`src/rtl/canny_dual_threshold.sv`:
```
// Frame-adaptive double-threshold classifier for the Canny edge path.
// At each accepted frame end the peak magnitude is scaled by HI_NUM/16 and then
// LO_NUM/16 with a 4-step shift-add multiply. The new thresholds take effect in
// one step, and every pixel is labelled none/weak/strong through a 2-stage pipe.
module canny_dual_threshold #(
    parameter int unsigned W      = 20,
    parameter int unsigned HI_NUM = 8,
    parameter int unsigned LO_NUM = 6
) (
    input  logic         clk,
    input  logic         rst,
    input  logic         frame_end,
    input  logic [W-1:0] peak_val,
    input  logic         pix_valid,
    input  logic [W-1:0] pix_mag,
    output logic         out_valid,
    output logic [1:0]   edge_class,
    output logic [W-1:0] thr_high,
    output logic [W-1:0] thr_low,
    output logic         thr_update,
    output logic         busy,
    output logic         peak_clr
);

    localparam logic [3:0] HiBits = 4'(HI_NUM);
    localparam logic [3:0] LoBits = 4'(LO_NUM);

    typedef enum logic [1:0] {StIdle, StCalcHi, StCalcLo, StApply} state_e;

    state_e       state_q, state_d;
    logic [W-1:0] op_q, shadow_hi_q, shadow_lo_q, thr_high_q, thr_low_q;
    logic [W+3:0] acc_q, acc_step;
    logic [1:0]   k_q;
    logic         peak_clr_q, thr_update_q;
    logic         accept, mult_bit;
    logic         s1_valid_q, ge_hi_q, ge_lo_q;
    logic         out_valid_q;
    logic [1:0]   edge_class_q;

    // State register
    always_ff @(posedge clk) begin
        if (rst) state_q <= StIdle;
        else     state_q <= state_d;
    end

    // Next-state logic; frame_end outside StIdle is simply not looked at
    always_comb begin
        state_d = state_q;
        case (state_q)
            StIdle:   if (frame_end) state_d = StCalcHi;
            StCalcHi: if (k_q == 2'd0) state_d = StCalcLo;
            StCalcLo: if (k_q == 2'd0) state_d = StApply;
            StApply:  state_d = StIdle;
            default:  state_d = StIdle;
        endcase
    end

    // FSM outputs and one shift-add step (MSB-first over the 4-bit multiplier)
    always_comb begin
        busy     = (state_q != StIdle);
        accept   = (state_q == StIdle) && frame_end;
        mult_bit = 1'b0;
        if (state_q == StCalcHi)      mult_bit = HiBits[k_q];
        else if (state_q == StCalcLo) mult_bit = LoBits[k_q];
        acc_step = {acc_q[W+2:0], 1'b0} + (mult_bit ? {4'b0000, op_q} : '0);
    end

    // Threshold datapath: operand/accumulator/counter, shadows and active thresholds
    always_ff @(posedge clk) begin
        if (rst) begin
            op_q         <= '0;
            acc_q        <= '0;
            k_q          <= 2'd0;
            shadow_hi_q  <= '0;
            shadow_lo_q  <= '0;
            thr_high_q   <= '1;
            thr_low_q    <= '1;
            peak_clr_q   <= 1'b0;
            thr_update_q <= 1'b0;
        end else begin
            peak_clr_q   <= accept;
            thr_update_q <= (state_q == StApply);
            case (state_q)
                StIdle: begin
                    if (frame_end) begin
                        op_q  <= peak_val;
                        acc_q <= '0;
                        k_q   <= 2'd3;
                    end
                end
                StCalcHi: begin
                    if (k_q == 2'd0) begin
                        // High result becomes the operand of the low multiply
                        shadow_hi_q <= acc_step[W+3:4];
                        op_q        <= acc_step[W+3:4];
                        acc_q       <= '0;
                        k_q         <= 2'd3;
                    end else begin
                        acc_q <= acc_step;
                        k_q   <= k_q - 2'd1;
                    end
                end
                StCalcLo: begin
                    if (k_q == 2'd0) begin
                        shadow_lo_q <= acc_step[W+3:4];
                    end else begin
                        acc_q <= acc_step;
                        k_q   <= k_q - 2'd1;
                    end
                end
                StApply: begin
                    thr_high_q <= shadow_hi_q;
                    thr_low_q  <= shadow_lo_q;
                end
                default: ;
            endcase
        end
    end

    // Classifier pipeline, independent of the FSM
    always_ff @(posedge clk) begin
        if (rst) begin
            s1_valid_q   <= 1'b0;
            ge_hi_q      <= 1'b0;
            ge_lo_q      <= 1'b0;
            out_valid_q  <= 1'b0;
            edge_class_q <= 2'd0;
        end else begin
            s1_valid_q   <= pix_valid;
            ge_hi_q      <= (pix_mag >= thr_high_q);
            ge_lo_q      <= (pix_mag >= thr_low_q);
            out_valid_q  <= s1_valid_q;
            edge_class_q <= ge_hi_q ? 2'd2 : (ge_lo_q ? 2'd1 : 2'd0);
        end
    end

    assign out_valid  = out_valid_q;
    assign edge_class = edge_class_q;
    assign thr_high   = thr_high_q;
    assign thr_low    = thr_low_q;
    assign thr_update = thr_update_q;
    assign peak_clr   = peak_clr_q;

endmodule

```
`config.mk`:
```
export PLATFORM = asap7
export DESIGN_NAME = canny_dual_threshold
export DESIGN_NICKNAME = d
export VERILOG_FILES = /design/src/rtl/canny_dual_threshold.sv
export SDC_FILE = /design/constraint.sdc
export NUM_CORES = 1
export LEC_CHECK = 0
export BUFFER_PORTS_ARGS = -buffer_cell BUFx4_ASAP7_75t_R
export CORE_ASPECT_RATIO = 0.5
export CORE_MARGIN = 2
export CORE_UTILIZATION = 55
export CORNER = BC
export DETAILED_ROUTE_END_ITERATION = 10
export PLACE_DENSITY = 0.86
export SLEW_MARGIN = 10
export SYNTH_ARGS = -nofsm -noshare
export SYNTH_HDL_FRONTEND = slang
export SYNTH_SLANG_ARGS = --single-unit
export TNS_END_PERCENT = 5
```
`constraint.sdc`:
```
# times in ps, capacitances in fF
create_clock -name clk -period 281 [get_ports clk]
set_input_delay 0 -clock clk [delete_from_list [all_inputs] [get_ports clk]]
set_output_delay 0 -clock clk [all_outputs]
set_load 1 [all_outputs]
```
==> results of run 1 <==
==> layout by cell type (no fill, tap or decap), drive strengths merged <==
cell,netlist,layout
DFFHQN,135,135
OAI22,4,4
NOR3,4,4
AOI21,10,10
AO221,18,18
OA31,12,12
XNOR2,33,33
OA22,13,13
AO21,88,88
NAND3,2,2
OR3,27,27
XOR2,8,8
AND5,2,2
BUF,66,295
OA221,3,3
OAI21,10,10
NAND2,132,132
AO31,18,18
CKINVDC,0,1
OR5,2,2
AND3,23,23
NOR2,44,44
OA211,53,53
OR2,22,22
AND2,49,49
AOI22,2,2
AO211,1,1
OR4,15,15
AO32,18,18
AO22,19,19
MAJ,19,19
OA222,2,2
AOI221,4,4
AOI211,16,16
OA21,21,21
INV,91,100
AND4,22,22
==> worst register-to-register path, stage by stage, from the launching register on <==
cell and delay, ps:
DFFHQNx1 46, BUFx6f 19, OR4x1 35, BUFx6f 21, AO31x2 19, BUFx3 14
XNOR2x2 19, OR4x1 33, OR3x1 23, OA211x2 27, XNOR2x1 23, OA211x2 26
==> per-layer routing <==
metal | global-route usage [%] | up-vias
M1 | - | 4028
M2 | 24.0 | 5918
M3 | 21.9 | 1117
M4 | 4.31 | 185
M5 | 2.98 | 8
M6 | 0.140 | 0
M7 | 0.104 | -
==> sequential cells by signal, indices dropped and copies added (netlist names) <==
signal       flops
s1_valid_q       1
thr_high        20
thr_update       1
thr_low         20
acc_q           23
shadow_lo_q     20
edge_class       2
peak_clr         1
ge_lo_q          1
k_q              2
state_q          2
op_q            20
shadow_hi_q     20
out_valid        1
ge_hi_q          1
==> cell families (layout without fill, tap and decap cells) <==
group / count (synthesis) / after routing / synth area share (%)
AND/OR/NAND/NOR: 344 / 344 / 24.1
XOR/XNOR: 41 / 41 / 5.14
flip-flops: 135 / 135 / 30.4
buffers and inverters: 157 / 396 / 7.43
AO/OA/AOI/OAI: 312 / 312 / 31.0
adder cells (fa/ha/maj): 19 / 19 / 1.93
==> how the worst min path moves through the flow <==
| stage | from | endpoint | cells past startpoint | slack, ps |
|---|---|---|---|---|
| after floorplan | frame_end | peak_clr$_SDFF_PP0_ | 1 | 0.7 |
| after global placement | pix_valid | s1_valid_q$_SDFF_PP0_ | 2 | 20 |
| after detailed placement | pix_valid | s1_valid_q$_SDFF_PP0_ | 2 | 20 |
| after CTS | rst | k_q[1]$_SDFFE_PP0P_ | 5 | 0.08 |
| after global routing | peak_val[18] | op_q[18]$_SDFFE_PP0P_ | 6 | 2 |
| final | peak_val[18] | op_q[18]$_SDFFE_PP0P_ | 6 | 0.3 |
==> through the flow <==
| step | utilization, % | TNS, ps | hold slack (ps) |
|---|---|---|---|
| floorplan | - | -374 | 0.688 |
| global placement | 64.2 | -764 | 19.6 |
| detailed placement | 64.2 | -1133 | 19.6 |
| CTS | 70.0 | -721 | 0.0776 |
| global route | 70.3 | -1535 | 2.01 |
| finish | 70.3 | -1524 | 0.311 |
==> cell type report <==
cell class | count | area, um2 | area share (%)
clock buffers | 21 | 6.53 | 4.08
well taps | 78 | 2.27 | 1.42
flip-flops and latches | 135 | 39.4 | 24.6
inverters | 91 | 4.07 | 2.54
repair buffers | 274 | 25.4 | 15.9
multi-input cells | 716 | 81.1 | 50.7
clock inverters | 10 | 1.18 | 0.739
==> report_power, final <==
part           total, W  internal, W  switching, W  leakage, nW
sequential     0.000909     0.000833     0.0000754         20.6
combinational  0.000594     0.000287      0.000306         93.6
clock           0.00108     0.000695      0.000383         7.36
total           0.00258      0.00182      0.000765          122
==> timing repair <==
action	CTS	global route
hold buffers	56	2
endpoints found under the setup margin	66	69
setup buffers	6	3
hold endpoints to repair	30	2
pin swaps	36	13
resized for setup	19	8
cloned	3	1
==> summary.txt, run 1 <==
Yosys
  • Synth area leaders: DFFHQNx1, NAND2x1, AO21x1
  • Synth top cells by count: DFFHQNx1, NAND2x1, AO21x1
  • Yosys top cell area share: between 30% and 40%
  • Count leader, synth: DFFHQNx1
  • Ys flop type: DFFHQNx1
  • Syn avg cell area: between 0.1 and 0.15 um2
  • Post-synth ARST share: 0%
  • Ys Warns: 1
  • Cells after Synth: about 1000
  • Post-Syn Area: between 100 and 150 um2
  • Sequential share of the synthesized area: 30.4%
  • Cell variety after synth: 44
  • Synth area leader: DFFHQNx1
  • Synthesized flop and latch total: about 140
  • Synthesized Nets: roughly 1100

Floorplan
  • Die area: ~380 um2
  • Rows: 39
  • Core box area: between 200 and 250 um2
  • IO Count: 90
  • Die height: 14.8 um
  • Starting Density: 56.9%
  • Die W: approximately 26 um

GRT
  • Largest net degree at the start of global routing: 66
  • GR Overflow Total: 0
  • Global-route wire length before repair: ~5500 um
  • GRT Overall Usage: between 10 and 15%
  • Number of global-route vias before repair: 10163

Power and ir drop
  • Pwr Density: about 16000 nW/um2
  • Peak supply drop: 6620 uV
  • Leak: 122 nW
  • Power, Total: 0.00258 W

Outcome
  • Status: complete, but fails checks
  • Failing checks: negative setup slack

Placement
  • Number of port buffers: 89
  • Dpl ws: -29.6 ps
  • Inst Count DP: about 1200
  • GP Congestion: ~0.64
  • DPL Wire Length: between 2000 and 2500 um
  • Area post-placement: 146 um2

Routing
  • Wl on M2: about 1200 um
  • Vias per cell: 8.50
  • DRC: 0
  • Via Count: about 11000
  • Top Layer Used: M6
  • Final ANT Viol Nets: 0
  • First-pass iteration count of the detailed router: 4
  • Routed wl M3: between 1500 and 2000 um
  • Routed len/inst: between 2 and 3 um
  • DR iter-0 viols: ~330
  • M4 WL: 577 um
  • Final wirelength: 3670 um

STA
  • Slew Viols, Final: 0
  • Final Cycle Share: 113%
  • Headroom to the max-slew limit: around 39%
  • Final hold vios: 0
  • Setup ws final: -35.7 ps
  • Achievable frequency: around 3200 MHz
  • Final setup vio count: approximately 70
  • Minimum clock period: around 320 ps
  • Unrepaired setup endpoints after global routing: true
  • Pin slew with the least headroom to its limit: between 150 and 200 ps
  • Clk_skew: approximately 9.4 ps

Critical path
  • Worst Setup EP: shadow_lo_q[17]$_SDFFE_PP0P_
  • Arrival time at the worst endpoint: approximately 370 ps
  • CP bufs+invs: 3
  • Reg2reg end: shadow_lo_q[17]$_SDFFE_PP0P_
  • Crit path max-delay family: simple AND/OR/NAND/NOR gates
  • R2R Setup Slk: -36 ps
  • Max incr delay on CP: ~46 ps
  • Slowest-stage cell, CP: DFFHQNx1
  • CP Launch Type: register
  • Launch point of the worst reg-to-reg path: state_q[0]$_SDFFE_PP0P_
  • Worst path required time: 334 ps
  • CP Capture Type: register
  • CP Class: register to register
  • CP Max Fanout: 7
  • Crit path from: state_q[0]$_SDFFE_PP0P_
  • Cell Chain, Critical Path: BUFx6f > OR4x1 > BUFx6f > AO31x2 > BUFx3 > XNOR2x2 > OR4x1 > OR3x1 > OA211x2 > XNOR2x1 > OA211x2
  • Stages on worst setup path: 11
  • Worst r2r path cells: 11

Clock network
  • Worst-Skew Late Latency: between 60 and 70 ps
  • Clock buffer depth: 2
  • CTS tree: done
  • Cts bufs inserted: 17
  • Clk sink count: 135
  • Root Buffer: BUFx8
  • H-tree levels: 4
  • Clk slew on worst S/H paths: roughly 11 ps

Layout
  • Layout overhead on the synthesized area: 23.5%
  • Fin cells: 1325
  • Share of post-route cells with drive strength above 1: 46.1%
  • # diodes: 0
  • Final instance area: around 160 um2
  • Final net count: between 1000 and 1500
  • Fill cells: 854

Worst hold path
  • HP Class: primary input to register

Run
  • Maxcap violations: 0
Note: power is estimated with default switching activity, not from simulation.
==> run 2: changes to the inputs <==
- CORE_MARGIN: 2 -> 1
- CORE_UTILIZATION: 55 -> 58
- CTS_CLUSTER_SIZE: default -> 10
- PLACE_DENSITY: 0.86 -> 0.87
- clock period: 281 -> 400 ps (I/O delays scaled with it)
==> run 2 against run 1 <==
  * The flow now finishes without violations
  * Via count fell by 7.7%
  * Setup slack improved by 85 ps
  * Register-to-register slack improved by 85 ps
  * Die area is 24% lower
  * Clock power is 46% lower
  * Final cell count down 8.0%
  * Clock skew shrank 4.8 ps
  * First-iteration DRC count shrank 11%
  * Maximum frequency down 9.7%
  * Sequential cell count unchanged
  * Power fell by 38%
  * Critical path type unchanged
  * Critical endpoint is now op_q[17]$_SDFFE_PP0P_
  * Highest routed layer is now M7
==> summary.txt, run 2 (same netlist as run 1, synthesis figures left out) <==
Floorplan
  • Die height: 12.6 um (-15%)
  • Die area: 291 um2 (-24%)
  • Starting Density: 59.9% (+3.0 points)
  • Die W: 23.1 um (-10%)
  • IO Count: 90 (unchanged)
  • Core box area: 216 um2 (-5.0%)
  • Rows: 38 (-2.6%)

STA
  • Final setup vio count: 0 (-100%)
  • Final hold vios: 0 (unchanged)
  • Setup tns final: 0 ps (+1524 ps)
  • Minimum clock period: 351 ps (+34.0 ps)
  • Pin slew with the least headroom to its limit: 178 ps (-16.4 ps)
  • Achievable frequency: 2850 MHz (-9.7%)
  • Headroom to the max-slew limit: 44.5% (+5.1 points)
  • Unrepaired setup endpoints after global routing: false
  • WHS: 1.02 ps (+0.713 ps)
  • Final Cycle Share: 87.7% (-25 points)
  • Clk_skew: 4.55 ps (-4.85 ps)
  • Slew Viols, Final: 0 (unchanged)

Layout
  • Final Core Density: 68.3% (-2.0 points)
  • Most frequent cells in the layout: DFFHQNx1, NAND2x1, BUFx4
  • # diodes: 0 (unchanged)
  • Biggest register: acc_q
  • Fin cells: 1219 (-8.0%)
  • Number of flip-flops in the largest register: 23 (unchanged)
  • Final net count: 1175 (-8.1%)
  • Commonest non-fill, non-tap cell in the layout: DFFHQNx1
  • Share of post-route cells with drive strength above 1: 39.7% (-6.4 points)
  • Layout overhead on the synthesized area: 14.1%

Clock network
  • Clock buffer depth: 2 (unchanged)
  • CTS tree: done
  • Cts bufs inserted: 17 (unchanged)
  • Root Buffer: BUFx4
  • Clk sink count: 135 (unchanged)
  • H-tree levels: 4 (unchanged)
  • Clk slew on worst S/H paths: 13 ps (+2 ps)
  • Worst-Skew Late Latency: 63 ps (about the same)
  • Resized cells post-CTS: 0 (-19)

Critical path
  • CP Max Fanout: 10 (+3)
  • Worst path required time: 454 ps (+121 ps)
  • CP Class: register to register
  • CP Capture Type: register
  • Launch point of the worst reg-to-reg path: k_q[0]$_SDFFE_PP0P_
  • R2R Setup Slk: 49 ps (+85 ps)
  • Arrival time at the worst endpoint: 405 ps (+36 ps)
  • CP Launch Type: register
  • Worst r2r path cells: 10 (-1)
  • Reg2reg end: op_q[17]$_SDFFE_PP0P_

GRT
  • Number of global-route vias before repair: 9226 (-9.2%)
  • Global-route wire length before repair: 4760 um (-13%)
  • GR Overflow Total: 0 (unchanged)
  • GRT Overall Usage: 12.6% (+1.7 points)
  • Largest net degree at the start of global routing: 52 (-21%)

Outcome
  • Status: finished, final reports clean

Worst hold path
  • HP Class: primary input to register
  • Worst Hold End: op_q[18]$_SDFFE_PP0P_
  • Worst hold stages: 6 (unchanged)
  • Hold Crit Start: peak_val[18]

Routing
  • DR iter-0 viols: 297 (-11%)
  • First-pass iteration count of the detailed router: 4 (unchanged)
  • DRC: 0 (unchanged)
  • Routed wl M3: 1390 um (-20%)
  • Wl on M2: 1080 um (-10%)
  • Vias per cell: 8.52 (+0.34%)
  • Via Count: 10391 (-7.7%)
  • Final wirelength: 3120 um (-15%)
  • Routed len/inst: 2.56 um (-7.7%)
  • Top Layer Used: M7
  • Final ANT Viol Nets: 0 (unchanged)
  • M4 WL: 512 um (-11%)

Placement
  • DPL Wire Length: 2160 um (-9.1%)
  • GP Congestion: 0.610 (-4.1%)
  • Number of port buffers: 89 (unchanged)
  • Inst Count DP: 1122 (-8.3%)

Power and ir drop
  • Peak supply drop: 4590 uV (-31%)
  • Pwr Density: 10800 nW/um2 (-33%)
  • Leak: 104 nW (-15%)

Run
  • Maxcap violations: 0 (unchanged)
[run 2: cell count changes in the layout (fill, tap and decap cells not counted), sizes merged]
cell,delta
BUF,-103
INV,-4
CKINVDC,+3
[run 2: repair_timing]
item,4_1_cts,5_1_grt
setup endpoints to repair,0,0
setup buffers,0,0
endpoints found under the hold margin,38,0
hold buffers,66,0
[run 2: worst max-delay path, cell delays in order (launching register included)]
cell      delay, ps
DFFHQNx1         61
INVx3            13
AND4x1           43
OR3x1            39
AOI221x1         54
NAND2x1          20
AO221x1          24
OA211x2          24
XNOR2x1          20
AO221x1          26
BUFx2            14
[run 2: worst max-delay path by stage]
stage | slack [ps] | end | cells after the start | startpoint
2_1_floorplan | 100 | op_q[17]$_SDFFE_PP0P_ | 9 | state_q[0]$_SDFFE_PP0P_
3_3_place_gp | 68 | acc_q[18]$_SDFFE_PP0P_ | 10 | k_q[0]$_SDFFE_PP0P_
3_5_place_dp | 62 | acc_q[18]$_SDFFE_PP0P_ | 9 | k_q[0]$_SDFFE_PP0P_
4_1_cts | 56 | op_q[17]$_SDFFE_PP0P_ | 11 | k_q[0]$_SDFFE_PP0P_
5_1_grt | 42 | op_q[17]$_SDFFE_PP0P_ | 10 | k_q[0]$_SDFFE_PP0P_
6_report | 49 | op_q[17]$_SDFFE_PP0P_ | 10 | k_q[0]$_SDFFE_PP0P_
[run 2: power by group]
part	total [W]	internal (W)	switching, W
sequential	0.000641	0.000583	0.0000571
clock	0.000578	0.000345	0.000233
combinational	0.000370	0.000173	0.000197
total	0.00159	0.00110	0.000487
[run 2: layer usage]
| metal | track usage [%] | up-vias |
|---|---|---|
| M3 | 23.4 | 1009 |
| M7 | 0.255 | - |
| M5 | 3.51 | 8 |
| M1 | - | 3818 |
| M2 | 29.8 | 5416 |
| M4 | 5.25 | 138 |
| M6 | 0 | 2 |
[run 2: final cells by class]
type	count	area [um2]
Tap cell	76	2.22
Clock inverter	9	1.72
Inverter	91	4.05
Fill cell	909	68.4
Sequential cell	135	39.4
Multi-Input combinational cell	716	80.5
Timing Repair Buffer	170	15.2
Clock buffer	22	4.67
[run 2: through the flow]
stage	total power, W	setup WS [ps]	cell area (um2)
global route	0.00162	42.0	148
finish	0.00159	49.4	148
global placement	0.000990	67.6	136
CTS	0.00158	55.9	148
floorplan	0.000929	99.5	129
detailed placement	0.000995	61.6	136
==> run 3: changes to the inputs <==
- CTS_BUF_LIST: default -> BUFx2_ASAP7_75t_R
==> run 3 against run 2 <==
  * Clock skew rose by 1.1 ps
  * Cell area fell by 1.5%
  * Largest cell class unchanged
  * Die area is the same
  * Count of clock-buffer cells in the layout down 4
  * Sequential share of layout area increased by 0.41 points
  * Register-to-register slack got worse by 4 ps
  * Combinational power about the same
  * Final cell count is 0.90% higher
  * Critical endpoint unchanged
  * First-iteration DRC count grew 7.7%
  * Non-clock buffer count increased by 11
  * Maximum frequency decreased by 1.1%
  * Setup slack lost 4.0 ps
==> summary.txt, run 3 (same netlist as run 1, synthesis figures left out) <==
Outcome
  • Status: finished, final reports clean

GRT
  • Largest net degree at the start of global routing: 52 (unchanged)
  • Number of global-route vias before repair: 9164 (-0.67%)
  • GRT Overall Usage: 12.3% (-0.33 points)
  • GR Overflow Total: 0 (unchanged)
  • Global-route wire length before repair: 4650 um (-2.4%)

Run
  • Maxcap violations: 0 (unchanged)

Layout
  • # diodes: 0 (unchanged)
  • Fill cells: 943 (+3.7%)
  • FF+latch area: 39.4 um2 (unchanged)
  • Final instance area: 145 um2 (-1.5%)
  • Fin cells: 1230 (+0.90%)
  • Share of post-route cells with drive strength above 1: 40.3% (+0.57 points)
  • Layout overhead on the synthesized area: 12.3%
  • Final net count: 1186 (+0.94%)
  • Most frequent cells in the layout: DFFHQNx1, NAND2x1, BUFx2
  • Commonest non-fill, non-tap cell in the layout: DFFHQNx1
  • Number of flip-flops in the largest register: 23 (unchanged)
  • Biggest register: acc_q
  • Area of the multi-input gates: 80.5 um2 (unchanged)

Power and ir drop
  • Pwr Density: 8990 nW/um2 (-16%)
  • Leak: 101 nW (-2.8%)
  • Peak supply drop: 3560 uV (-22%)

STA
  • Unrepaired setup endpoints after global routing: false
  • Final hold vios: 0 (unchanged)
  • Pin slew with the least headroom to its limit: 180 ps (+2.19 ps)
  • Clk_skew: 5.62 ps (+1.07 ps)
  • Final Cycle Share: 88.7% (+1.0 points)
  • Setup tns final: 0 ps (unchanged)
  • Achievable frequency: 2820 MHz (-1.1%)
  • Slew Viols, Final: 0 (unchanged)
  • Setup ws final: 45.3 ps (-4.03 ps)
  • Final setup vio count: 0 (unchanged)
  • Headroom to the max-slew limit: 43.8% (-0.69 points)
  • Minimum clock period: 355 ps (+4.03 ps)

Floorplan
  • Die W: 23.1 um (unchanged)
  • Core box area: 216 um2 (unchanged)
  • Die area: 291 um2 (unchanged)
  • IO Count: 90 (unchanged)
  • Die height: 12.6 um (unchanged)
  • Rows: 38 (unchanged)
  • Starting Density: 59.9% (unchanged)

Placement
  • Area post-placement: 136 um2 (unchanged)
  • Dpl ws: 61.6 ps (unchanged)
  • GP Congestion: 0.610 (unchanged)
  • DPL Wire Length: 2160 um (unchanged)
  • Number of port buffers: 89 (unchanged)
  • Inst Count DP: 1122 (unchanged)

Critical path
  • Crit path from: k_q[0]$_SDFFE_PP0P_
  • CP Class: register to register
  • Launch point of the worst reg-to-reg path: k_q[0]$_SDFFE_PP0P_
  • Worst path required time: 452 ps (-2 ps)
  • CP Launch Type: register
  • Arrival time at the worst endpoint: 407 ps (+2 ps)
  • CP Capture Type: register
  • CP Max Fanout: 10 (unchanged)

Clock network
  • Clk slew on worst S/H paths: 29 ps (+16 ps)
  • Cts bufs inserted: 17 (unchanged)
  • Clock buffer depth: 2 (unchanged)
  • Post-CTS Setup Repair Bufs: 0 (unchanged)
  • H-tree levels: 4 (unchanged)
  • Root Buffer: BUFx2
  • Clk sink count: 135 (unchanged)
  • CTS tree: done
  • Worst-Skew Late Latency: 62 ps (about the same)

Routing
  • M4 WL: 476 um (-7.0%)
  • Final wirelength: 3060 um (-1.9%)
  • Vias per cell: 8.44 (-1.0%)
  • Via Count: 10376 (-0.14%)
  • Routed wl M3: 1370 um (-1.8%)
  • DRC: 0 (unchanged)
  • DR iter-0 viols: 320 (+7.7%)
  • Routed len/inst: 2.49 um (-2.8%)
  • Top Layer Used: M6
  • First-pass iteration count of the detailed router: 4 (unchanged)
  • Wl on M2: 1080 um (+0.28%)
  • Final ANT Viol Nets: 0 (unchanged)

Worst hold path
  • Hold Crit Start: peak_val[5]
  • HP Class: primary input to register
## run 3: layout make-up
cell class,instances,area share (%)
clock inverter,13,1.38
inverter,91,2.79
timing repair buffer,181,11.0
multi-input combinational,716,55.3
sequential,135,27.1
clock buffer,18,0.902
tap,76,1.52
## run 3: where the power goes
part | switching, W | total (W) | internal (W) | leakage (nW)
sequential | 0.0000566 | 0.000636 | 0.000579 | 20.5
clock | 0.000214 | 0.000299 | 0.0000843 | 1.68
combinational | 0.000197 | 0.000373 | 0.000176 | 78.7
total | 0.000468 | 0.00131 | 0.000840 | 101
## run 3: final timing paths
kind | depth (start not counted) | slack (ps) | end
worst max-delay path | 10 | 45 | op_q[17]$_SDFFE_PP0P_
worst min-delay path | 5 | 3 | op_q[5]$_SDFFE_PP0P_
worst max register to register | 10 | 45 | op_q[17]$_SDFFE_PP0P_
worst min register to register | 1 | 36 | out_valid$_SDFF_PP0_
## run 3: through the flow
| step | power (W) | hold slack, ps | utilization, % |
|---|---|---|---|
| CTS | 0.00130 | 0.378 | 67.2 |
| finish | 0.00131 | 3.49 | 67.3 |
| detailed placement | 0.000995 | 19.6 | 63.2 |
| floorplan | 0.000929 | 0.688 | - |
| global placement | 0.000990 | 19.6 | 63.2 |
| global route | 0.00134 | 0.467 | 67.3 |
## run 3: metal layers
layer,global-route usage [%],vias up
M1,-,3840
M2,29.6,5436
M3,22.4,957
M4,4.56,139
M5,3.98,4
M6,0,0
M7,0,-
## run 3: worst max-delay path, stage by stage (launching register included)
cell	delay, ps
DFFHQNx1	65
INVx3	13
AND4x1	43
OR3x1	40
AOI221x1	55
NAND2x1	19
AO221x1	24
OA211x2	24
XNOR2x1	20
AO221x1	26
BUFx2	14
## run 3: timing repair
action	4_1_cts	5_1_grt
hold buffers	73	4
hold endpoints to repair	38	4
resized for setup	0	0
